The PDK used here is ASAP7 with modified .lib files: the timing, capacitance and power values were changed, while the .lef, .gds and wire RC files are unchanged. All results below are for the modified .lib, and differ from what the original PDK gives.

--- src/rtl/vme_slave_cycle.sv ---
// ---------------------------------------------------------------------------
// vme_slave_cycle
//   Data-cycle engine that sits behind the VME address decoder. It runs one
//   A16 D08(O) slave transfer per data strobe: it synchronises XDS[0], XAS and
//   XWRITE, gives the local register file a one-clock read or write strobe,
//   then drives the data bus, the transceiver direction and DTACK. DTACK is
//   driven high for a few clocks before its driver is released.
//
// Ports
//   CPLDCLK     system clock, rising edge
//   CRST        synchronous active-high reset
//   ADDR_MATCH  decoder hit, level, valid while XAS is low
//   XAS, XDS    VME address / data strobes, active low, asynchronous
//   XWRITE      VME write, active low
//   XA, XD_IN   register sub-address and VME data in
//   XD_OUT      read data to the bus; XD_OE enables it
//   DDIR        transceiver direction, 1 = board->VME
//   XDTACK      DTACK level, active low; XDTACKOE enables its driver (active low)
//   REG_*       local register-file interface (address, write data,
//               one-clock strobes, read data valid the cycle after REG_RE)
//   BUS_STUCK   one-clock pulse when DS is not released within TIMEOUT cycles
// ---------------------------------------------------------------------------
module vme_slave_cycle #(
   parameter int ADDR_W      = 3,
   parameter int SYNC_STAGES = 2,
   parameter int DTACK_DELAY = 2,
   parameter int RELEASE_CYC = 2,
   parameter int TIMEOUT     = 255
) (
   input  logic              CPLDCLK,
   input  logic              CRST,
   input  logic              ADDR_MATCH,
   input  logic              XAS,
   input  logic [1:0]        XDS,
   input  logic              XWRITE,
   input  logic [ADDR_W-1:0] XA,
   input  logic [7:0]        XD_IN,
   output logic [7:0]        XD_OUT,
   output logic              XD_OE,
   output logic              DDIR,
   output logic              XDTACK,
   output logic              XDTACKOE,
   output logic [ADDR_W-1:0] REG_ADDR,
   output logic [7:0]        REG_WDATA,
   output logic              REG_WE,
   output logic              REG_RE,
   input  logic [7:0]        REG_RDATA,
   output logic              BUS_STUCK
);

   localparam int WCNT_W = (DTACK_DELAY > 1) ? $clog2(DTACK_DELAY) : 1;
   localparam int RCNT_W = (RELEASE_CYC > 1) ? $clog2(RELEASE_CYC) : 1;

   typedef enum logic [2:0] {
      ST_IDLE, ST_ACCESS, ST_WAIT, ST_ACK, ST_RELEASE, ST_ABORT
   } state_t;

   state_t                 state_q, state_d;
   logic [SYNC_STAGES-1:0] ds_sync_q, ds_sync_d;
   logic [SYNC_STAGES-1:0] as_sync_q, as_sync_d;
   logic [SYNC_STAGES-1:0] wr_sync_q, wr_sync_d;
   logic [WCNT_W-1:0]      wait_cnt_q, wait_cnt_d;
   logic [RCNT_W-1:0]      rel_cnt_q, rel_cnt_d;
   logic [7:0]             tmo_cnt_q, tmo_cnt_d;
   logic                   armed_q, armed_d;
   logic                   wr_q, wr_d;
   logic [ADDR_W-1:0]      reg_addr_q, reg_addr_d;
   logic [7:0]             reg_wdata_q, reg_wdata_d;
   logic [7:0]             xd_out_q, xd_out_d;
   logic                   xd_oe_q, xd_oe_d;
   logic                   ddir_q, ddir_d;
   logic                   xdtack_q, xdtack_d;
   logic                   xdtackoe_q, xdtackoe_d;
   logic                   reg_we_q, reg_we_d;
   logic                   reg_re_q, reg_re_d;
   logic                   bus_stuck_q, bus_stuck_d;

   logic ds_n, as_n, wr_n;
   logic unused_xds1;

   assign ds_n        = ds_sync_q[SYNC_STAGES-1];
   assign as_n        = as_sync_q[SYNC_STAGES-1];
   assign wr_n        = wr_sync_q[SYNC_STAGES-1];
   assign unused_xds1 = XDS[1];

   // The DTACK/data-bus drivers are decoded from the current state, so they
   // trail the state register by one clock; the register strobes and the
   // BUS_STUCK pulse are decoded from the transition itself.
   always_comb begin
      // NOTE: every variable gets a default before the case; a path that
      // leaves one unassigned would infer a latch.
      state_d     = state_q;
      ds_sync_d   = {ds_sync_q[SYNC_STAGES-2:0], XDS[0]};
      as_sync_d   = {as_sync_q[SYNC_STAGES-2:0], XAS};
      wr_sync_d   = {wr_sync_q[SYNC_STAGES-2:0], XWRITE};
      wait_cnt_d  = wait_cnt_q;
      rel_cnt_d   = rel_cnt_q;
      tmo_cnt_d   = tmo_cnt_q;
      // Re-arm on any clock that sees DS high, so one DS serves one access.
      armed_d     = armed_q | ds_n;
      wr_d        = wr_q;
      reg_addr_d  = reg_addr_q;
      reg_wdata_d = reg_wdata_q;
      xd_out_d    = xd_out_q;
      xd_oe_d     = xd_oe_q;
      ddir_d      = ddir_q;
      xdtack_d    = 1'b1;
      xdtackoe_d  = 1'b1;
      reg_we_d    = 1'b0;
      reg_re_d    = 1'b0;
      bus_stuck_d = 1'b0;

      case (state_q)
         ST_IDLE: begin
            if (armed_q && ADDR_MATCH && !as_n && !ds_n) begin
               state_d     = ST_ACCESS;
               armed_d     = 1'b0;
               reg_addr_d  = XA;
               reg_wdata_d = XD_IN;
               wr_d        = !wr_n;
               reg_we_d    = !wr_n;
               reg_re_d    = wr_n;
            end
         end
         ST_ACCESS: begin
            state_d    = ST_WAIT;
            wait_cnt_d = '0;
         end
         ST_WAIT: begin
            if (as_n || ds_n) begin
               state_d = ST_ABORT;
            end else begin
               // REG_RDATA is valid now, one cycle after REG_RE.
               if (wait_cnt_q == '0 && !wr_q) begin
                  xd_out_d = REG_RDATA;
                  xd_oe_d  = 1'b1;
                  ddir_d   = 1'b1;
               end
               if (wait_cnt_q == WCNT_W'(DTACK_DELAY - 1)) begin
                  state_d   = ST_ACK;
                  tmo_cnt_d = '0;
               end else begin
                  wait_cnt_d = wait_cnt_q + WCNT_W'(1);
               end
            end
         end
         ST_ACK: begin
            xdtack_d   = 1'b0;
            xdtackoe_d = 1'b0;
            if (ds_n) begin
               state_d   = ST_RELEASE;
               rel_cnt_d = '0;
            end else if (tmo_cnt_q == 8'(TIMEOUT - 1)) begin
               state_d     = ST_RELEASE;
               rel_cnt_d   = '0;
               bus_stuck_d = 1'b1;
            end else begin
               tmo_cnt_d = tmo_cnt_q + 8'd1;
            end
         end
         ST_RELEASE: begin
            // Drive DTACK high before tristating it so the line rises cleanly.
            xd_oe_d    = 1'b0;
            ddir_d     = 1'b0;
            xdtackoe_d = 1'b0;
            if (rel_cnt_q == RCNT_W'(RELEASE_CYC - 1)) begin
               state_d = ST_IDLE;
            end else begin
               rel_cnt_d = rel_cnt_q + RCNT_W'(1);
            end
         end
         ST_ABORT: begin
            xd_oe_d = 1'b0;
            ddir_d  = 1'b0;
            state_d = ST_IDLE;
         end
         default: state_d = ST_IDLE;
      endcase
   end

   // NOTE: sequential state uses non-blocking assignments only, so every flop
   // samples the pre-edge value of every other flop.
   always_ff @(posedge CPLDCLK) begin
      if (CRST) begin
         state_q     <= ST_IDLE;
         ds_sync_q   <= '1;
         as_sync_q   <= '1;
         wr_sync_q   <= '1;
         wait_cnt_q  <= '0;
         rel_cnt_q   <= '0;
         tmo_cnt_q   <= '0;
         armed_q     <= 1'b0;
         wr_q        <= 1'b0;
         reg_addr_q  <= '0;
         reg_wdata_q <= '0;
         xd_out_q    <= '0;
         xd_oe_q     <= 1'b0;
         ddir_q      <= 1'b0;
         xdtack_q    <= 1'b1;
         xdtackoe_q  <= 1'b1;
         reg_we_q    <= 1'b0;
         reg_re_q    <= 1'b0;
         bus_stuck_q <= 1'b0;
      end else begin
         state_q     <= state_d;
         ds_sync_q   <= ds_sync_d;
         as_sync_q   <= as_sync_d;
         wr_sync_q   <= wr_sync_d;
         wait_cnt_q  <= wait_cnt_d;
         rel_cnt_q   <= rel_cnt_d;
         tmo_cnt_q   <= tmo_cnt_d;
         armed_q     <= armed_d;
         wr_q        <= wr_d;
         reg_addr_q  <= reg_addr_d;
         reg_wdata_q <= reg_wdata_d;
         xd_out_q    <= xd_out_d;
         xd_oe_q     <= xd_oe_d;
         ddir_q      <= ddir_d;
         xdtack_q    <= xdtack_d;
         xdtackoe_q  <= xdtackoe_d;
         reg_we_q    <= reg_we_d;
         reg_re_q    <= reg_re_d;
         bus_stuck_q <= bus_stuck_d;
      end
   end

   assign XD_OUT    = xd_out_q;
   assign XD_OE     = xd_oe_q;
   assign DDIR      = ddir_q;
   assign XDTACK    = xdtack_q;
   assign XDTACKOE  = xdtackoe_q;
   assign REG_ADDR  = reg_addr_q;
   assign REG_WDATA = reg_wdata_q;
   assign REG_WE    = reg_we_q;
   assign REG_RE    = reg_re_q;
   assign BUS_STUCK = bus_stuck_q;

endmodule

--- config.mk ---
export PLATFORM = asap7
export DESIGN_NAME = vme_slave_cycle
export DESIGN_NICKNAME = d
export VERILOG_FILES = /design/src/rtl/vme_slave_cycle.sv
export SDC_FILE = /design/constraint.sdc
export NUM_CORES = 1
export LEC_CHECK = 0
export BUFFER_PORTS_ARGS = -buffer_cell BUFx2_ASAP7_75t_R
export CAP_MARGIN = 30
export CORE_MARGIN = 0.5
export CORE_UTILIZATION = 25
export CORNER = TC
export CTS_CLUSTER_DIAMETER = 50
export DETAILED_ROUTE_END_ITERATION = 8
export GPL_TIMING_DRIVEN = 1
export PLACE_DENSITY_LB_ADDON = 0.08
export SYNTH_ARGS = -nofsm -noshare
export SYNTH_HDL_FRONTEND = slang
export SYNTH_SLANG_ARGS = --single-unit
export TC_NLDM_LIB_FILES = /design/modified/asap7sc7p5t_AO_RVT_TT_nldm_211120.lib /design/modified/asap7sc7p5t_INVBUF_RVT_TT_nldm_220122.lib /design/modified/asap7sc7p5t_OA_RVT_TT_nldm_211120.lib /design/modified/asap7sc7p5t_SIMPLE_RVT_TT_nldm_211120.lib /design/modified/asap7sc7p5t_SEQ_RVT_TT_nldm_220123.lib
export TNS_END_PERCENT = 1
--- constraint.sdc ---
# times in ps, capacitances in fF
create_clock -name CPLDCLK -period 330 [get_ports CPLDCLK]
set_input_delay 33 -clock CPLDCLK [delete_from_list [all_inputs] [get_ports CPLDCLK]]
set_output_delay 33 -clock CPLDCLK [all_outputs]
set_load 5 [all_outputs]
--- asap7_excerpts/config.mk ---
# Some lines of asap7/config.mk
# The design's config.mk overrides what is set with ?=.
export DONT_USE_CELLS          = *x1p*_ASAP7* *xp*_ASAP7*
export DONT_USE_CELLS          += SDF* ICG*
export PLACE_DENSITY ?= 0.60
export MIN_ROUTING_LAYER       ?= M2
export MIN_CLK_ROUTING_LAYER   ?= M4
export MAX_ROUTING_LAYER       ?= M7
--- asap7_excerpts/tech.lef ---
# Some lines of asap7/lef/asap7_tech_1x_201209.lef
LAYER M1
  TYPE ROUTING ;
  DIRECTION VERTICAL ;
  PITCH 0.036 ;
  WIDTH 0.018 ;
END M1
LAYER M2
  TYPE ROUTING ;
  DIRECTION HORIZONTAL ;
  WIDTH 0.018 ;
  PITCH 0.045 0.036 ;
END M2
LAYER M3
  TYPE ROUTING ;
  DIRECTION VERTICAL ;
  PITCH 0.036 ;
  WIDTH 0.018 ;
END M3
LAYER M4
  TYPE ROUTING ;
  DIRECTION HORIZONTAL ;
  PITCH 0.048 ;
  WIDTH 0.024 ;
END M4
LAYER M5
  TYPE ROUTING ;
  DIRECTION VERTICAL ;
  PITCH 0.048 ;
  WIDTH 0.024 ;
END M5
LAYER M6
  TYPE ROUTING ;
  DIRECTION HORIZONTAL ;
  PITCH 0.064 ;
  WIDTH 0.032 ;
END M6
LAYER M7
  TYPE ROUTING ;
  DIRECTION VERTICAL ;
  PITCH 0.064 ;
  WIDTH 0.032 ;
  TYPE ROUTING ;
  DIRECTION VERTICAL ;
END M7
# Some lines of asap7/lef/asap7sc7p5t_28_R_1x_220121a.lef
SITE asap7sc7p5t
  CLASS CORE ;
  SIZE 0.054 BY 0.270 ;
END asap7sc7p5t
--- asap7_excerpts/setRC.tcl ---
# Some lines of asap7/setRC.tcl
# kohm/um and fF/um, for estimates until the routed wires are extracted.
set_layer_rc -layer M2 -resistance 4.62311E-02 -capacitance 1.84542E-01
set_layer_rc -layer M3 -resistance 3.63251E-02 -capacitance 1.53955E-01
set_layer_rc -layer M4 -resistance 2.03083E-02 -capacitance 1.89434E-01
set_layer_rc -layer M5 -resistance 1.93005E-02 -capacitance 1.71593E-01
set_layer_rc -layer M6 -resistance 1.18619E-02 -capacitance 1.76146E-01
set_layer_rc -layer M7 -resistance 1.25311E-02 -capacitance 1.47030E-01
set_wire_rc -signal -resistance 3.23151E-02 -capacitance 1.73323E-01
set_wire_rc -clock -resistance 5.13971E-02 -capacitance 1.44549E-01
--- asap7_excerpts/modified/cells.lib ---
/* modified .lib: these are not the original PDK's values */
/* An excerpt, not the whole library; the values are the modified ones that the flow read. Cells:
   for some kinds of gate, the type with the most instances after synthesis of run 1. Some cells of
   the worst setup path after synthesis of run 1 are included. Some of that path's arcs have their
   delay table, with only the index points near the path's slews and loads. Of an arc's conditions,
   only those that set its delay on the path are kept. Further tables are examples, with their first
   few index points only. All files have the units and conditions of the first. Everything else is
   left out. */
/* /design/modified/asap7sc7p5t_AO_RVT_TT_nldm_211120.lib (modified) */
library (asap7sc7p5t_AO_RVT_TT_nldm_211120) {
  delay_model : table_lookup;
  capacitive_load_unit (1,ff);
  leakage_power_unit : "1pW";
  time_unit : "1ps";
  voltage_unit : "1V";
  nom_voltage : 0.7;
  lu_table_template (delay_template_7x7_x1) {
    variable_1 : input_net_transition;
    variable_2 : total_output_net_capacitance;
  }
  power_lut_template (power_template_7x7_x1) {
    variable_1 : input_transition_time;
    variable_2 : total_output_net_capacitance;
  }
  cell (AO21x1_ASAP7_75t_R) {
    area : 0.08748;
    leakage_power () {
      value : 46.1065;
    }
    pin (Y) {
      direction : output;
      function : "(A1 * A2) + (B)";
      max_capacitance : 46.08;
      timing () {
        related_pin : "B";
        timing_sense : positive_unate;
        timing_type : combinational;
        when : "(!A1 * A2)";
        cell_rise (delay_template_7x7_x1) {
          index_1 ("40, 80");
          index_2 ("0.72, 1.44");
          values ( \
            "33.0392, 37.6372", \
            "41.2605, 45.9728" \
          );
        }
      }
      internal_power () {
        related_pin : "B";
        when : "(!A1 * !A2)";
        rise_power (power_template_7x7_x1) {
          index_1 ("5, 10");
          index_2 ("0.72, 1.44, 2.88");
          values ( \
            "0.0950077, 0.0988184, 0.101938", \
            "0.0910973, 0.0946928, 0.0979273" \
          );
        }
      }
    }
    pin (A1) {
      direction : input;
      capacitance : 0.544905;
    }
    pin (A2) {
      direction : input;
      capacitance : 0.55862;
    }
    pin (B) {
      direction : input;
      capacitance : 0.559322;
    }
  }
  cell (AOI211x1_ASAP7_75t_R) {
    area : 0.17496;
    pin (Y) {
      direction : output;
      function : "(!A1 * !B * !C) + (!A2 * !B * !C)";
      max_capacitance : 46.08;
      timing () {
        related_pin : "A2";
        timing_sense : negative_unate;
        timing_type : combinational;
        cell_rise (delay_template_7x7_x1) {
          index_1 ("10, 20, 40");
          index_2 ("1.44, 2.88, 5.76, 11.52");
          values ( \
            "27.381, 39.7024, 64.0867, 112.699", \
            "30.4508, 42.859, 67.3353, 115.999", \
            "35.2848, 48.5689, 73.1672, 121.896" \
          );
        }
      }
    }
    pin (A1) {
      direction : input;
      capacitance : 0.804925;
    }
    pin (A2) {
      direction : input;
      capacitance : 0.886957;
    }
    pin (B) {
      direction : input;
      capacitance : 0.863059;
    }
    pin (C) {
      direction : input;
      capacitance : 0.944906;
    }
  }
}
/* /design/modified/asap7sc7p5t_INVBUF_RVT_TT_nldm_220122.lib (modified) */
library (asap7sc7p5t_INVBUF_RVT_TT_nldm_211120) {
  lu_table_template (delay_template_7x7_x1) {
    variable_1 : input_net_transition;
    variable_2 : total_output_net_capacitance;
  }
  power_lut_template (power_template_7x7_x1) {
    variable_1 : input_transition_time;
    variable_2 : total_output_net_capacitance;
  }
  cell (BUFx2_ASAP7_75t_R) {
    area : 0.0729;
    leakage_power () {
      value : 60.0274;
    }
    pin (Y) {
      direction : output;
      function : "A";
      max_capacitance : 92.16;
      timing () {
        related_pin : "A";
        timing_sense : positive_unate;
        timing_type : combinational;
        cell_rise (delay_template_7x7_x1) {
          index_1 ("5, 10");
          index_2 ("1.44, 2.88, 5.76");
          values ( \
            "14.911, 17.8304, 23.0911", \
            "16.4762, 19.3343, 24.6914" \
          );
        }
      }
    }
    pin (A) {
      direction : input;
      capacitance : 0.609078;
    }
  }
  cell (INVx1_ASAP7_75t_R) {
    area : 0.04374;
    leakage_power () {
      value : 38.3691;
    }
    pin (Y) {
      direction : output;
      function : "!A";
      max_capacitance : 46.08;
      timing () {
        related_pin : "A";
        timing_sense : negative_unate;
        timing_type : combinational;
        cell_rise (delay_template_7x7_x1) {
          index_1 ("5, 10, 20");
          index_2 ("0.72, 1.44");
          values ( \
            "7.39065, 10.5301", \
            "9.30832, 12.429", \
            "12.4047, 16.3374" \
          );
        }
      }
      internal_power () {
        related_pin : "A";
        rise_power (power_template_7x7_x1) {
          index_1 ("5, 10");
          index_2 ("0.72, 1.44");
          values ( \
            "0.0753771, 0.0773493", \
            "0.0720669, 0.0739276" \
          );
        }
      }
    }
    pin (A) {
      direction : input;
      capacitance : 0.588932;
    }
  }
}
/* /design/modified/asap7sc7p5t_OA_RVT_TT_nldm_211120.lib (modified) */
library (asap7sc7p5t_OA_RVT_TT_nldm_211120) {
  lu_table_template (delay_template_7x7_x1) {
    variable_1 : input_net_transition;
    variable_2 : total_output_net_capacitance;
  }
  cell (OA211x2_ASAP7_75t_R) {
    area : 0.11664;
    leakage_power () {
      value : 63.3784;
    }
    pin (Y) {
      direction : output;
      function : "(A1 * B * C) + (A2 * B * C)";
      max_capacitance : 92.16;
      timing () {
        related_pin : "A1";
        timing_sense : positive_unate;
        timing_type : combinational;
        cell_rise (delay_template_7x7_x1) {
          index_1 ("5, 10, 20");
          index_2 ("1.44, 2.88");
          values ( \
            "29.4356, 34.1201", \
            "31.0122, 35.7026", \
            "34.4753, 39.1487" \
          );
        }
      }
    }
    pin (A1) {
      direction : input;
      capacitance : 0.439283;
    }
    pin (A2) {
      direction : input;
      capacitance : 0.465217;
    }
    pin (B) {
      direction : input;
      capacitance : 0.354431;
    }
    pin (C) {
      direction : input;
      capacitance : 0.364009;
    }
  }
}
/* /design/modified/asap7sc7p5t_SIMPLE_RVT_TT_nldm_211120.lib (modified) */
library (asap7sc7p5t_SIMPLE_RVT_TT_nldm_211120) {
  lu_table_template (delay_template_7x7_x1) {
    variable_1 : input_net_transition;
    variable_2 : total_output_net_capacitance;
  }
  cell (AND3x1_ASAP7_75t_R) {
    area : 0.08748;
    leakage_power () {
      value : 39.2964;
    }
    pin (Y) {
      direction : output;
      function : "(A * B * C)";
      max_capacitance : 46.08;
    }
    pin (A) {
      direction : input;
      capacitance : 0.631038;
    }
    pin (B) {
      direction : input;
      capacitance : 0.591726;
    }
    pin (C) {
      direction : input;
      capacitance : 0.59095;
    }
  }
  cell (AND3x4_ASAP7_75t_R) {
    area : 0.20412;
    pin (Y) {
      direction : output;
      function : "(A * B * C)";
      max_capacitance : 184.32;
      timing () {
        related_pin : "C";
        timing_sense : positive_unate;
        timing_type : combinational;
        cell_fall (delay_template_7x7_x1) {
          index_1 ("40, 80");
          index_2 ("2.88, 5.76");
          values ( \
            "48.7243, 52.9595", \
            "63.9485, 68.4761" \
          );
        }
      }
    }
    pin (A) {
      direction : input;
      capacitance : 1.06455;
    }
    pin (B) {
      direction : input;
      capacitance : 1.01954;
    }
    pin (C) {
      direction : input;
      capacitance : 1.05373;
    }
  }
  cell (NAND2x1_ASAP7_75t_R) {
    area : 0.08748;
    leakage_power () {
      value : 55.6537;
    }
    pin (Y) {
      direction : output;
      function : "(!A) + (!B)";
      max_capacitance : 46.08;
      timing () {
        related_pin : "A";
        timing_sense : negative_unate;
        timing_type : combinational;
        cell_rise (delay_template_7x7_x1) {
          index_1 ("5, 10, 20");
          index_2 ("0.72, 1.44");
          values ( \
            "11.311, 14.542", \
            "13.1808, 16.5179", \
            "17.1683, 20.4424" \
          );
        }
      }
    }
    pin (A) {
      direction : input;
      capacitance : 0.990183;
    }
    pin (B) {
      direction : input;
      capacitance : 0.990331;
    }
  }
  cell (NOR2x1_ASAP7_75t_R) {
    area : 0.08748;
    leakage_power () {
      value : 51.6996;
    }
    pin (Y) {
      direction : output;
      function : "(!A * !B)";
      max_capacitance : 46.08;
      timing () {
        related_pin : "A";
        timing_sense : negative_unate;
        timing_type : combinational;
        cell_fall (delay_template_7x7_x1) {
          index_1 ("40, 80");
          index_2 ("2.88, 5.76, 11.52");
          values ( \
            "33.9586, 45.7194, 68.705", \
            "45.7361, 61.5079, 86.2581" \
          );
        }
      }
    }
    pin (A) {
      direction : input;
      capacitance : 0.991346;
    }
    pin (B) {
      direction : input;
      capacitance : 1.00701;
    }
  }
  cell (OR2x2_ASAP7_75t_R) {
    area : 0.08748;
    leakage_power () {
      value : 103.628;
    }
    pin (Y) {
      direction : output;
      function : "(A) + (B)";
      max_capacitance : 92.16;
      timing () {
        related_pin : "A";
        timing_sense : positive_unate;
        timing_type : combinational;
        cell_rise (delay_template_7x7_x1) {
          index_1 ("5, 10");
          index_2 ("1.44, 2.88");
          values ( \
            "18.5032, 21.8771", \
            "20.2675, 23.6573" \
          );
        }
      }
    }
    pin (A) {
      direction : input;
      capacitance : 0.577657;
    }
    pin (B) {
      direction : input;
      capacitance : 0.593671;
    }
  }
}
/* /design/modified/asap7sc7p5t_SEQ_RVT_TT_nldm_220123.lib (modified) */
library (asap7sc7p5t_SEQ_RVT_TT_nldm_220123) {
  lu_table_template (delay_template_7x7) {
    variable_1 : input_net_transition;
    variable_2 : total_output_net_capacitance;
  }
  power_lut_template (passive_power_template_7x1) {
    variable_1 : input_transition_time;
  }
  cell (DFFHQNx1_ASAP7_75t_R) {
    area : 0.2916;
    leakage_power () {
      value : 176.897;
    }
    pin (QN) {
      direction : output;
      function : "IQN";
      max_capacitance : 46.08;
      timing () {
        related_pin : "CLK";
        timing_sense : non_unate;
        timing_type : rising_edge;
        cell_rise (delay_template_7x7) {
          index_1 ("5, 10");
          index_2 ("2.88, 5.76, 11.52, 23.04");
          values ( \
            "77.0064, 94.1732, 124.662, 183.553", \
            "79.2419, 96.4063, 126.895, 185.781" \
          );
        }
      }
    }
    pin (CLK) {
      direction : input;
      capacitance : 0.408273;
      internal_power () {
        when : "(!D * !QN)";
        fall_power (passive_power_template_7x1) {
          index_1 ("5, 10");
          values ( \
            "0.292657, 0.290907" \
          );
        }
      }
    }
    pin (D) {
      direction : input;
      capacitance : 0.480587;
    }
    ff (IQN,IQNN) {
      clocked_on : "CLK";
      next_state : "!D";
    }
  }
}
# results with the modified .lib
**Word-level counts from Yosys, hierarchy flattened**

Cells that the tools add are included.
W data, S select, Z words.

- Bits in registers: 46
- Output and inout port bits: 26
- Word-level logic and storage cells: 94

- Add/subtract/negate cells: 3
- Equality and inequality tests: 15
- Multiplexer cells: 27
- Bitwise logic cells: 6
- Reductions and logical operators: 25

Operators by type and width:

| cell | count |
|---|---|
| $mux W8 | 4 |
| $mux W3 | 6 |
| $pmux W8 S2 | 1 |
| $pmux W3 S5 | 1 |
| $ne A2 B2 Y1 const B | 7 |
| $mux W1 | 12 |
| $add A8 B1 Y8 const B | 1 |
| $eq A8 B8 Y1 const B | 1 |
| $reduce_bool A2 Y1 | 4 |
| $eq A3 B2 Y1 const B | 2 |
| $eq A3 B3 Y1 const B | 2 |
| $ne A3 B3 Y1 const B | 2 |
| $pmux W1 S2 | 3 |
| $reduce_and A2 Y1 | 3 |
| $reduce_and A3 Y1 | 2 |
| $reduce_or A3 Y1 | 2 |
| $not A1 Y1 | 5 |
| $reduce_and A5 Y1 | 1 |
| $logic_and A1 B1 Y1 | 4 |
| $logic_not A1 Y1 | 4 |
| $reduce_and A4 Y1 | 1 |
| $reduce_or A2 Y1 | 2 |
| $eq A3 B1 Y1 const B | 1 |
| $logic_not A3 Y1 | 1 |
| other kinds (3) | 4 |

**Logic depth before layout (Yosys ltp)**

Gate-level depths: netlist of run 1.

- Depth after elaboration: 5
- Mapped depth: 7
- Gate-level depth less buffers: 5

**Least setup slack after synthesis of run 1**

No wires, ideal clock.

- Kind: register to register
- Start: reg state_q[0]
- End: reg tmo_cnt_q[1]
- Data arrival time: 311.1 ps
- Path slack: -7.4 ps
- Cell stages (with the launch flop): 6
- Buffers on the path: 0
- Cells stage by stage: DFFHQNx1 -> NOR2x1 -> AND3x4 -> AOI211x1 -> AO21x1 -> AO21x2

- Longest elaborated chain between the ends: 3
- Elaborated cells on any way between the ends: 9
- Those cells by class: eq/ne: 6; mux: 1; reduce/logical: 2

RTL lines:

| item | line | text |
|---|---|---|
| start: declaration | 58 | `state_t state_q, state_d;` |
| start signal: assignment | 205 | `state_q <= state_d;` |
| $eq A3 B2 Y1 | 113 | `case (state_q)` |
| $ne A2 B2 Y1 (no line) or $reduce_bool A2 Y1 (tied branches) | -- |  |
| $reduce_and A5 Y1 (no line) | -- |  |
| end signal: assignment | 211 | `tmo_cnt_q <= tmo_cnt_d;` |
| end: declaration | 64 | `logic [7:0] tmo_cnt_q, tmo_cnt_d;` |

Parallel ways exist; a longest one is shown, timed or not.
A chain may end at the register's enable or synchronous reset.

**Final worst setup path of run 1**

- Start: reg tmo_cnt_q[3]
- End: reg state_q[1]

- Longest elaborated chain between the ends: 3

RTL lines:

| item | line | text |
|---|---|---|
| $eq A8 B8 Y1 | 153 | `end else if (tmo_cnt_q == 8'(TIMEOUT - 1)) begin` |
| $ne A3 B3 Y1 (no line) | -- |  |
| $reduce_and A4 Y1 (no line) | -- |  |

Every way passes these cells.

**Use of the excerpt's cells after synthesis of run 1**

Instances and area:

| cell type | count | area of all instances (µm²) |
|---|---|---|
| INVx1 | 50 | 2.187 |
| DFFHQNx1 | 46 | 13.414 |
| AO21x1 | 24 | 2.100 |
| BUFx2 | 17 | 1.239 |
| OA211x2 | 11 | 1.283 |
| AND3x1 | 8 | 0.700 |
| NAND2x1 | 7 | 0.612 |
| OR2x2 | 5 | 0.437 |
| AND3x4 | 2 | 0.408 |
| NOR2x1 | 2 | 0.175 |
| AOI211x1 | 1 | 0.175 |
| types not in the excerpt (18) | 51 | 5.919 |
| total | 224 | 28.650 |

**Worst setup path after synthesis of run 1, arc by arc**

No wires, ideal clock.

- Kind: register to register
- Launch clock arrival: 0.0 ps

Arcs:

| cell type | pins | transitions | input slew (ps) | fanout | load (fF) | arc delay (ps) |
|---|---|---|---|---|---|---|
| DFFHQNx1 | CLK -> QN | rise -> rise | 0.0 | 9 | 5.84 | 92.4 |
| NOR2x1 | A -> Y | rise -> fall | 79.3 | 4 | 3.58 | 49.3 |
| AND3x4 | C -> Y | fall -> fall | 53.5 | 4 | 2.95 | 54.0 |
| AOI211x1 | A2 -> Y | fall -> rise | 16.5 | 6 | 3.32 | 45.5 |
| AO21x1 | B -> Y | rise -> rise | 75.0 | 1 | 0.56 | 39.2 |
| AO21x2 | A2 -> Y | rise -> rise | 15.5 | 1 | 0.48 | 30.7 |

- Data arrival time: 311.1 ps
- Data required time: 303.7 ps
- Path slack: -7.4 ps

# results with the modified .lib
==> results of run 1 <==
-- metal layers --
metal / track usage, % / wire, µm / share of wire (%)
M7: 0 / 0 / 0
M6: 0 / 0 / 0
M5: 1.58 / 18 / 3.3
M4: 1.68 / 39 / 7.2
M3: 9.08 / 238 / 44
M2: 11.9 / 243 / 45
-- worst reg2reg max path, delay by kind of cell (launching register included) --
kind	cells	stage delay [ps]
buf+inv	1	26
flops	1	84
compound gates	2	69
simple gates	3	134
-- flip-flops by register name, indices dropped and copies added, names as in the netlist, 2 cells and up --
signal	count
REG_WDATA	8
XD_OUT	8
tmo_cnt_q	8
REG_ADDR	3
state_q	3
as_sync_q	2
ds_sync_q	2
wr_sync_q	2
-- layout by cell type (no fill, tap or decap) --
cell type and instances:
INVx3 1, AND3x4 2, AO221x1 1, AND4x1 5, AND2x2 6, INVx4 1
AND5x2 1, INVx1 51, OR3x1 4, OR2x2 5, AO21x2 6, BUFx4 5
BUFx3 14, NOR2x2 2, OA21x2 3, AOI211x1 1, OR4x1 2, AOI21x1 4
DFFHQNx1 45, OR5x2 1, AND4x2 1, DFFHQNx2 1, AO22x1 1, BUFx6f 1
OA211x2 11, BUFx2 53, AND3x1 8, OR5x1 1, OAI21x1 1, NAND2x1 7
AO21x1 24, AO22x2 10, OA33x2 1, AND5x1 1
-- stage by stage --
stage                     instances  hold WS [ps]
after floorplan                 224          40.1
after global placement          348          54.5
after detailed placement        348          54.6
after CTS                       359          4.75
after global routing            359          3.09
final                           359          5.65
-- final cells by class --
cell class	instances	area [µm²]	share of cell area (%)
sequential	46	13.4	37.7
tap	78	2.27	6.39
timing repair buffer	68	5.23	14.7
clock buffer	5	0.510	1.43
inverter	50	2.19	6.15
multi-input combinational	109	11.8	33.0
clock inverter	3	0.204	0.574
-- cell families (layout without fill, tap and decap cells) --
logic type / Yosys count / in the layout
DFF: 46 / 46
AOI/OAI and AO/OA: 63 / 63
and+or+nand+nor: 46 / 46
buffers and inverters: 69 / 126
-- report_power, final --
part / total (W) / internal (W) / switching, W
logic: 0.0000118 / 0.00000573 / 0.00000606
registers: 0.0000847 / 0.0000841 / 0.000000575
clock network: 0.0000746 / 0.0000236 / 0.0000510
-- path summary, 6_finish.rpt --
kind                             start                   endpoint  cells past startpoint
min reg2reg    ds_sync_q[0]$_SDFF_PP1_    ds_sync_q[1]$_SDFF_PP1_                      1
max reg2reg  tmo_cnt_q[3]$_SDFFE_PP0P_    state_q[1]$_SDFFE_PP0P_                      6
max          tmo_cnt_q[3]$_SDFFE_PP0P_    state_q[1]$_SDFFE_PP0P_                      6
min                           XD_IN[4]  REG_WDATA[4]$_SDFFE_PP0P_                      2
-- repair_timing --
item	4_1_cts	5_1_grt
endpoints found under the hold margin	3	0
hold buffers	3	0
setup endpoints to repair	11	0
resized for setup	1	0
==> flow_metrics.py, run 1 <==
metrics = {
    "logic_synthesis": {
        "synth_top_cell_by_area": "DFFHQNx1",
        "seq_area_frac_synth_pct": 46.8,
        "ys_ff_latch": 46,
        "synthTopCellsByArea": "DFFHQNx1 (47%), INVx1 (7.6%), AO21x1 (7.3%)",
        "yosysMostFrequentCell": "INVx1",
        "netlist.area_leader.share_pct": 46.8,
        "postSynthAreaPerCell_um2": 0.128,
        "synth_adder_area_share_pct": 0,
        "postSynthCellCount": 224,
        "synth_compound_area_share_pct": 24.2,
        "syn_nets": 250,
        "netlist-cell-type-count": 29,
        "async_reset_ff_share_pct": 0,
        "ys_warn_count": 1,
        "synth_commonest_cells": "INVx1 (50), DFFHQNx1 (46), AO21x1 (24), BUFx2 (17), OA211x2 (11)",
        "yosys.area_share.simple_pct": 16.4,
        "synth_comb_area_leader": "compound AO/OA/AOI/OAI gates",
        "ys.flop_type": "DFFHQNx1",
        "synth_xor_area_share_pct": 0,
        "synth_area_um2": 28.7,
    },
    "power": {
        "finalPower_w": 0.000171,
        "powerDensity_nw_per_um2": 4810,
        "ir_drop_mv": 1.65,
        "power.static_leakage_nw": 19.5,
    },
    "timing": {
        "finClkSkew_ps": 2.92,
        "finalHoldViolCount": 0,
        "fin_ws_ps": 12.1,
        "maxSlewHeadroom_pct": 77.5,
        "fin_setup_tns_ps": 0,
        "rsz0062_at_grt": "false",
        "slew_violations": 0,
        "max_freq_mhz": 3150,
        "worst_slew_pin_slew_ps": 72.0,
        "finalSetupViolCount": 0,
        "min_period_ps": 318,
        "fin_crit_sh_pct": 96.3,
    },
    "place": {
        "pre_cts_ws_ps": 3.66,
        "place_congestion": 0.486,
        "placed_area_um2": 34.6,
        "dp_hpwl_um": 385,
        "port_buffers": 50,
    },
    "job": {
        "maxCapViolations": 0,
    },
    "final_layout": {
        "final_cell_area_um2": 35.6,
        "fin_util_pct": 31.8,
        "diodes": 0,
        "area_growth_pct": 24.2,
        "fin_nets": 306,
        "drive_above_1_share_pct": 44.5,
        "n_fill_cell": 542,
    },
    "route": {
        "totalWireLength_um": 540,
        "via_count": 1997,
        "drcViolationCount": 0,
        "wl_per_cell_um": 1.50,
        "viasPerCell": 5.56,
        "drt_iter0_drc": 44,
        "firstDrtPassIters": 4,
        "detail-route-antenna-nets": 0,
    },
    "die": {
        "die_x_um": 11.7,
        "pin_count": 52,
        "initial_utilization_pct": 25.6,
        "rows": 39,
        "placeableCoreArea_um2": 112,
        "die-area_um2": 137,
        "dieHeight_um": 11.7,
    },
    "worst_setup_path": {
        "critPathBufInv": 1,
        "worstPathArrival_ps": 362,
        "startpoint_type": "flip-flop",
        "worst_path_max_delay_cell": "DFFHQNx1",
        "critPathTopFamily": "simple AND/OR/NAND/NOR gates",
        "cp_max_fo": 4,
        "reg2reg_slack_ps": 12,
        "worstSetupEndpointType": "flip-flop",
        "worstSetupPathType": "flip-flop to flip-flop",
        "worstPathRequired_ps": 374,
        "cpPeakStageDelay_ps": 84,
        "cp_cell_sequence": "OR4x1, OR5x1, BUFx3, AND2x2, AO21x1, OA211x2",
    },
    "clocking": {
        "worstSkewPairLatency_ps": 49,
        "htree_num_levels": 2,
        "cts_buffers": 5,
        "cts_buffer_depth": 2,
        "tritoncts": "built",
        "clock_sinks": 46,
        "cts_setup_buffers": 0,
        "root_buffer": "BUFx4",
        "clk_pin_slew_ps": 22,
    },
    "global_route": {
        "grt_pass1_vias": 1864,
        "grt-ovfl-total": 0,
        "grt_max_degree": 18,
        "grt_usage_pct": 4.93,
        "grt_pass1_wl_um": 850,
    },
    "hold_path": {
        "hold_path_class": "input port to flip-flop",
    },
    "status": {
        "outcome": "completed",
    },
}
Power figures use the tool's default switching activity.
==> inputs of run 2 (changes only) <==
--- a/config.mk
+++ b/config.mk
@@ -6,5 +6,4 @@
 export NUM_CORES = 1
 export LEC_CHECK = 0
-export BUFFER_PORTS_ARGS = -buffer_cell BUFx2_ASAP7_75t_R
 export CAP_MARGIN = 30
 export CORE_MARGIN = 0.5
@@ -12,5 +11,7 @@
 export CORNER = TC
 export CTS_CLUSTER_DIAMETER = 50
+export CTS_CLUSTER_SIZE = 8
 export DETAILED_ROUTE_END_ITERATION = 8
+export DONT_BUFFER_PORTS = 1
 export GPL_TIMING_DRIVEN = 1
 export PLACE_DENSITY_LB_ADDON = 0.08
==> constraint.sdc (replaced) <==
# times in ps, capacitances in fF
create_clock -name CPLDCLK -period 330 [get_ports CPLDCLK]
set_input_delay 16.5 -clock CPLDCLK [delete_from_list [all_inputs] [get_ports CPLDCLK]]
set_output_delay 16.5 -clock CPLDCLK [all_outputs]
set_load 5 [all_outputs]
# results with the modified .lib
==> run 2 against run 1 <==
Net effect: first-iteration DRC count shrank 14%; global-route usage grew 0.25 points; maximum frequency grew 1.1%; utilization is essentially flat; worst setup slack gained 3.6 ps; hold slack lost 2.6 ps; non-clock buffer count is the same; clock power grew 0.8%; critical endpoint unchanged.
==> flow_metrics.py, run 2 (synthesis gave the netlist of run 1 again) <==
metrics = {
    "route": {
        "detail-route-antenna-nets": 0,
        "wl_per_cell_um": 1.58,
        "drcViolationCount": 0,
        "via_count": 2037,
        "totalWireLength_um": 569,
        "viasPerCell": 5.67,
        "firstDrtPassIters": 3,
        "drt_iter0_drc": 38,
    },
    "die": {
        "placeableCoreArea_um2": 112,
        "pin_count": 52,
        "dieHeight_um": 11.7,
        "rows": 39,
        "initial_utilization_pct": 25.6,
        "die-area_um2": 137,
        "die_x_um": 11.7,
    },
    "clocking": {
        "clock_sinks": 46,
        "cts_setup_buffers": 0,
        "worstSkewPairLatency_ps": 50,
        "tritoncts": "built",
        "clk_pin_slew_ps": 23,
        "cts_buffer_depth": 2,
        "cts_buffers": 5,
        "htree_num_levels": 2,
        "root_buffer": "BUFx4",
    },
    "place": {
        "place_congestion": 0.484,
        "dp_hpwl_um": 389,
        "port_buffers": 0,
        "pre_cts_ws_ps": 5.96,
    },
    "worst_setup_path": {
        "worstPathRequired_ps": 375,
        "worstSetupEndpointType": "flip-flop",
        "cp_cell_sequence": "OR4x1, OR5x1, BUFx3, AND2x2, AO21x1, OA211x2",
        "startpoint_type": "flip-flop",
        "worstPathArrival_ps": 359,
        "worstSetupPathType": "flip-flop to flip-flop",
        "cp_max_fo": 4,
        "cpPeakStageDelay_ps": 78,
        "worst_path_max_delay_cell": "DFFHQNx1",
    },
    "final_layout": {
        "n_fill_cell": 551,
        "fin_nets": 306,
        "layout_common_cells": "INVx1 (51), BUFx2 (51), DFFHQNx1 (45)",
        "diodes": 0,
        "drive_above_1_share_pct": 44.5,
        "final-seq-area_um2": 13.4,
        "area_growth_pct": 24.1,
        "multi_input_area_um2": 11.8,
        "fin_util_pct": 31.7,
    },
    "global_route": {
        "grt_usage_pct": 5.19,
        "m4_usage_pct": 1.91,
        "grt_max_degree": 18,
        "m3_usage_pct": 9.40,
        "busiest_layer": "M2",
        "grt_pass1_wl_um": 891,
        "grt-ovfl-total": 0,
        "grt_pass1_vias": 1913,
        "m2_usage_pct": 12.5,
    },
    "timing": {
        "rsz0062_at_grt": "false",
        "finalHoldViolCount": 0,
        "finalSetupViolCount": 0,
        "fin_crit_sh_pct": 95.2,
        "finClkSkew_ps": 3.43,
        "max_freq_mhz": 3180,
        "min_period_ps": 314,
        "fin_ws_ps": 15.7,
        "maxSlewHeadroom_pct": 67.8,
        "fin_setup_tns_ps": 0,
        "worst_slew_pin_slew_ps": 103,
        "slew_violations": 0,
    },
    "hold_path": {
        "hold_path_class": "input port to flip-flop",
    },
    "power": {
        "ir_drop_mv": 1.57,
        "powerDensity_nw_per_um2": 4890,
        "power.static_leakage_nw": 19.1,
    },
    "job": {
        "maxCapViolations": 0,
    },
    "status": {
        "outcome": "completed",
    },
}
==> run 2: cell types whose count changed in the layout (fill, tap and decap cells not counted) <==
cell,previous run,this run
BUFx3,14,17
BUFx2,53,51
BUFx6f,1,0
==> run 2: path summary, 6_finish.rpt <==
kind | startpoint | to | slack [ps] | cells after the start
worst max register to register | tmo_cnt_q[5]$_SDFFE_PP0P_ | state_q[1]$_SDFFE_PP0P_ | 16 | 6
worst max-delay path | tmo_cnt_q[5]$_SDFFE_PP0P_ | state_q[1]$_SDFFE_PP0P_ | 16 | 6
worst min register to register | ds_sync_q[0]$_SDFF_PP1_ | ds_sync_q[1]$_SDFF_PP1_ | 58 | 1
worst min-delay path | XD_IN[1] | REG_WDATA[1]$_SDFFE_PP0P_ | 3 | 3
==> run 2: area by class of cell <==
type                    instances  area share, %
repair buffers                 68           14.6
flip-flops and latches         46           37.8
clock buffers                   5           1.44
well taps                      78           6.40
clock inverters                 3          0.574
multi-input cells             109           33.0
inverters                      50           6.15
==> run 2: metal layers <==
metal	vias up	routed length, µm	share of wire [%]
M6	0	0	0
M2	1073	253	44
M1	847	-	-
M4	33	38	6.7
M5	0	27	4.7
M7	-	0	0
M3	84	250	44
==> run 2: metrics by stage <==
step	std cells	hold WS [ps]	cell area [µm²]	total power, W
floorplan	224	23.6	28.7	0.0000937
global placement	300	15.4	31.1	0.0000943
detailed placement	300	15.3	31.1	0.0000943
CTS	358	2.22	35.4	0.000178
global route	359	0.548	35.6	0.000183
finish	359	3.04	35.6	0.000174
==> run 2: critical path, delay by kind of cell, from the launching register on <==
| family | cells | cell delay, ps |
|---|---|---|
| compound gates | 2 | 70 |
| buf+inv | 1 | 26 |
| flops | 1 | 78 |
| simple gates | 3 | 134 |
==> run 2: report_power, final <==
group	switching [W]	total, W	internal [W]
combinational	0.00000660	0.0000139	0.00000726
sequential	0.000000565	0.0000847	0.0000841
clock	0.0000516	0.0000752	0.0000236
total	0.0000588	0.000174	0.000115
==> run 2: what timing repair did <==
item                                   4_1_cts  5_1_grt
gates resized for setup                      0        1
hold buffers                                50        1
endpoints found under the hold margin       31        1
setup endpoints to repair                    0       12
==> inputs of run 3 (changes only) <==
CELL_PAD_IN_SITES_DETAIL_PLACEMENT = 1   (was default)
CELL_PAD_IN_SITES_GLOBAL_PLACEMENT = 1   (was default)
GPL_TIMING_DRIVEN = default   (was 1)
REMOVE_ABC_BUFFERS = 1   (was default)
# results with the modified .lib
==> run 3 against run 2 <==
Net effect: non-clock buffer count is 3 lower; design area is 0.82% lower; global-route usage is 0.51 points higher; critical path depth stayed put; routed wire length is 8.8% higher; sequential cell count stayed put; hold slack better by 0.55 ps; maximum frequency is 1.9% lower; count of clock-buffer cells in the layout stayed put; via count is 0.74% lower; sequential share of layout area is 0.27 points higher; sequential power hardly changed; critical path type unchanged.
==> flow_metrics.py, run 3 (synthesis gave the netlist of run 1 again) <==
metrics = {
    "route": {
        "wl_per_cell_um": 1.74,
        "detail-route-antenna-nets": 0,
        "wl_m4_um": 36,
        "dr_wl_m3_um": 312,
        "drcViolationCount": 0,
        "wl_m2_um": 248,
        "viasPerCell": 5.68,
        "firstDrtPassIters": 2,
        "via_count": 2022,
        "drt_iter0_drc": 37,
        "totalWireLength_um": 619,
    },
    "clocking": {
        "root_buffer": "BUFx4",
        "clock_sinks": 46,
        "cts_buffer_depth": 2,
        "cts_buffers": 5,
        "htree_num_levels": 2,
        "tritoncts": "built",
        "worstSkewPairLatency_ps": 50,
        "clk_pin_slew_ps": 22,
    },
    "die": {
        "pin_count": 52,
        "dieHeight_um": 11.7,
        "die-area_um2": 137,
        "placeableCoreArea_um2": 112,
        "initial_utilization_pct": 25.6,
        "rows": 39,
        "die_x_um": 11.7,
    },
    "timing": {
        "finalHoldViolCount": 0,
        "finClkSkew_ps": 3.34,
        "rsz0062_at_grt": "false",
        "min_period_ps": 320,
        "slew_violations": 0,
        "maxSlewHeadroom_pct": 68.0,
        "finalSetupViolCount": 0,
        "fin_ws_ps": 9.74,
        "fin_setup_tns_ps": 0,
        "max_freq_mhz": 3120,
        "worst_slew_pin_slew_ps": 103,
        "fin_crit_sh_pct": 97.0,
    },
    "final_layout": {
        "n_fill_cell": 622,
        "layout_common_cells": "BUFx2 (51), INVx1 (50), DFFHQNx1 (46)",
        "fin_nets": 303,
        "final_common_cell": "BUFx2",
        "final_cell_area_um2": 35.3,
        "drive_above_1_share_pct": 43.5,
        "area_growth_pct": 23.1,
        "instances_no_fill": 356,
        "diodes": 0,
    },
    "place": {
        "placed_area_um2": 30.7,
        "port_buffers": 0,
        "dp.cells": 297,
        "dp_hpwl_um": 436,
        "place_congestion": 0.483,
        "pre_cts_ws_ps": 4.58,
    },
    "worst_setup_path": {
        "worstSetupPathType": "flip-flop to flip-flop",
        "reg2reg_depth": 6,
        "reg2reg_from": "tmo_cnt_q[3]$_SDFFE_PP0P_",
        "worstSetupEndpointType": "flip-flop",
        "startpoint_type": "flip-flop",
        "cp_max_fo": 4,
        "worstPathRequired_ps": 374,
        "reg2reg_slack_ps": 10,
        "r2r_end": "state_q[1]$_SDFFE_PP0P_",
        "worstPathArrival_ps": 365,
    },
    "job": {
        "maxCapViolations": 0,
    },
    "power": {
        "powerDensity_nw_per_um2": 5000,
        "finalPower_w": 0.000176,
        "power.static_leakage_nw": 18.8,
        "ir_drop_mv": 2.38,
    },
    "global_route": {
        "grt_pass1_vias": 2079,
        "grt_pass1_wl_um": 984,
        "grt_max_degree": 18,
        "busiest_layer": "M3",
        "grt_usage_pct": 5.70,
        "m2_usage_pct": 11.6,
        "grt-ovfl-total": 0,
        "m4_usage_pct": 2.12,
        "m3_usage_pct": 12.1,
    },
    "status": {
        "outcome": "completed",
    },
    "hold_path": {
        "hp-start": "XA[1]",
        "hold_path_class": "input port to flip-flop",
        "hold_depth": 3,
        "whs_endpoint": "REG_ADDR[1]$_SDFFE_PP0P_",
    },
}
[run 3: worst max-delay path, cell delays in order, from the launching register on]
cell and delay [ps]:
DFFHQNx1 85, OR4x1 43, OR5x1 60, BUFx3 26
AND2x2 29, AO21x1 34, OA211x2 36
[run 3: cell type report]
cell class / count / area, µm² / share of cell area, %
Sequential cell: 46 / 13.4 / 38.0
Timing Repair Buffer: 65 / 4.94 / 14.0
Multi-Input combinational cell: 109 / 11.7 / 33.2
Tap cell: 78 / 2.27 / 6.45
Inverter: 50 / 2.19 / 6.20
Clock inverter: 3 / 0.248 / 0.703
Clock buffer: 5 / 0.510 / 1.45
[run 3: what timing repair did]
| action | CTS | global route |
|---|---|---|
| setup buffers | 0 | 0 |
| endpoints found under the setup margin | 0 | 12 |
| hold endpoints to repair | 31 | 1 |
| hold buffers | 50 | 1 |
| resized for setup | 0 | 1 |
[run 3: worst max path at each step]
stage	from	to	slack (ps)	depth (start not counted)
final	tmo_cnt_q[3]$_SDFFE_PP0P_	state_q[1]$_SDFFE_PP0P_	10	6
after detailed placement	as_sync_q[1]$_SDFF_PP1_	REG_WDATA[4]$_SDFFE_PP0P_	5	6
after CTS	as_sync_q[1]$_SDFF_PP1_	REG_WDATA[4]$_SDFFE_PP0P_	0.4	6
after global routing	tmo_cnt_q[3]$_SDFFE_PP0P_	state_q[1]$_SDFFE_PP0P_	0.7	6
after floorplan	state_q[2]$_SDFFE_PP0P_	tmo_cnt_q[3]$_SDFFE_PP0P_	-15	4
after global placement	as_sync_q[1]$_SDFF_PP1_	REG_WDATA[2]$_SDFFE_PP0P_	8	6
[run 3: metal layers]
metal	vias to the layer above	part of all wire, %
M1	841	-
M2	1075	40
M3	73	50
M4	33	5.8
M5	0	3.6
M6	0	0
M7	-	0
[run 3: metrics by stage]
stage	util, %	hold slack, ps
after floorplan	-	10.6
after global placement	27.4	12.7
after detailed placement	27.4	13.4
after CTS	31.4	2.45
after global routing	31.5	0.00170
final	31.5	3.59
[run 3: power breakdown]
| part | switching [W] | total, W | internal (W) | leakage, nW |
|---|---|---|---|---|
| logic | 0.00000687 | 0.0000141 | 0.00000727 | 10.6 |
| registers | 0.000000555 | 0.0000846 | 0.0000841 | 7.75 |
| clock network | 0.0000535 | 0.0000777 | 0.0000241 | 0.474 |
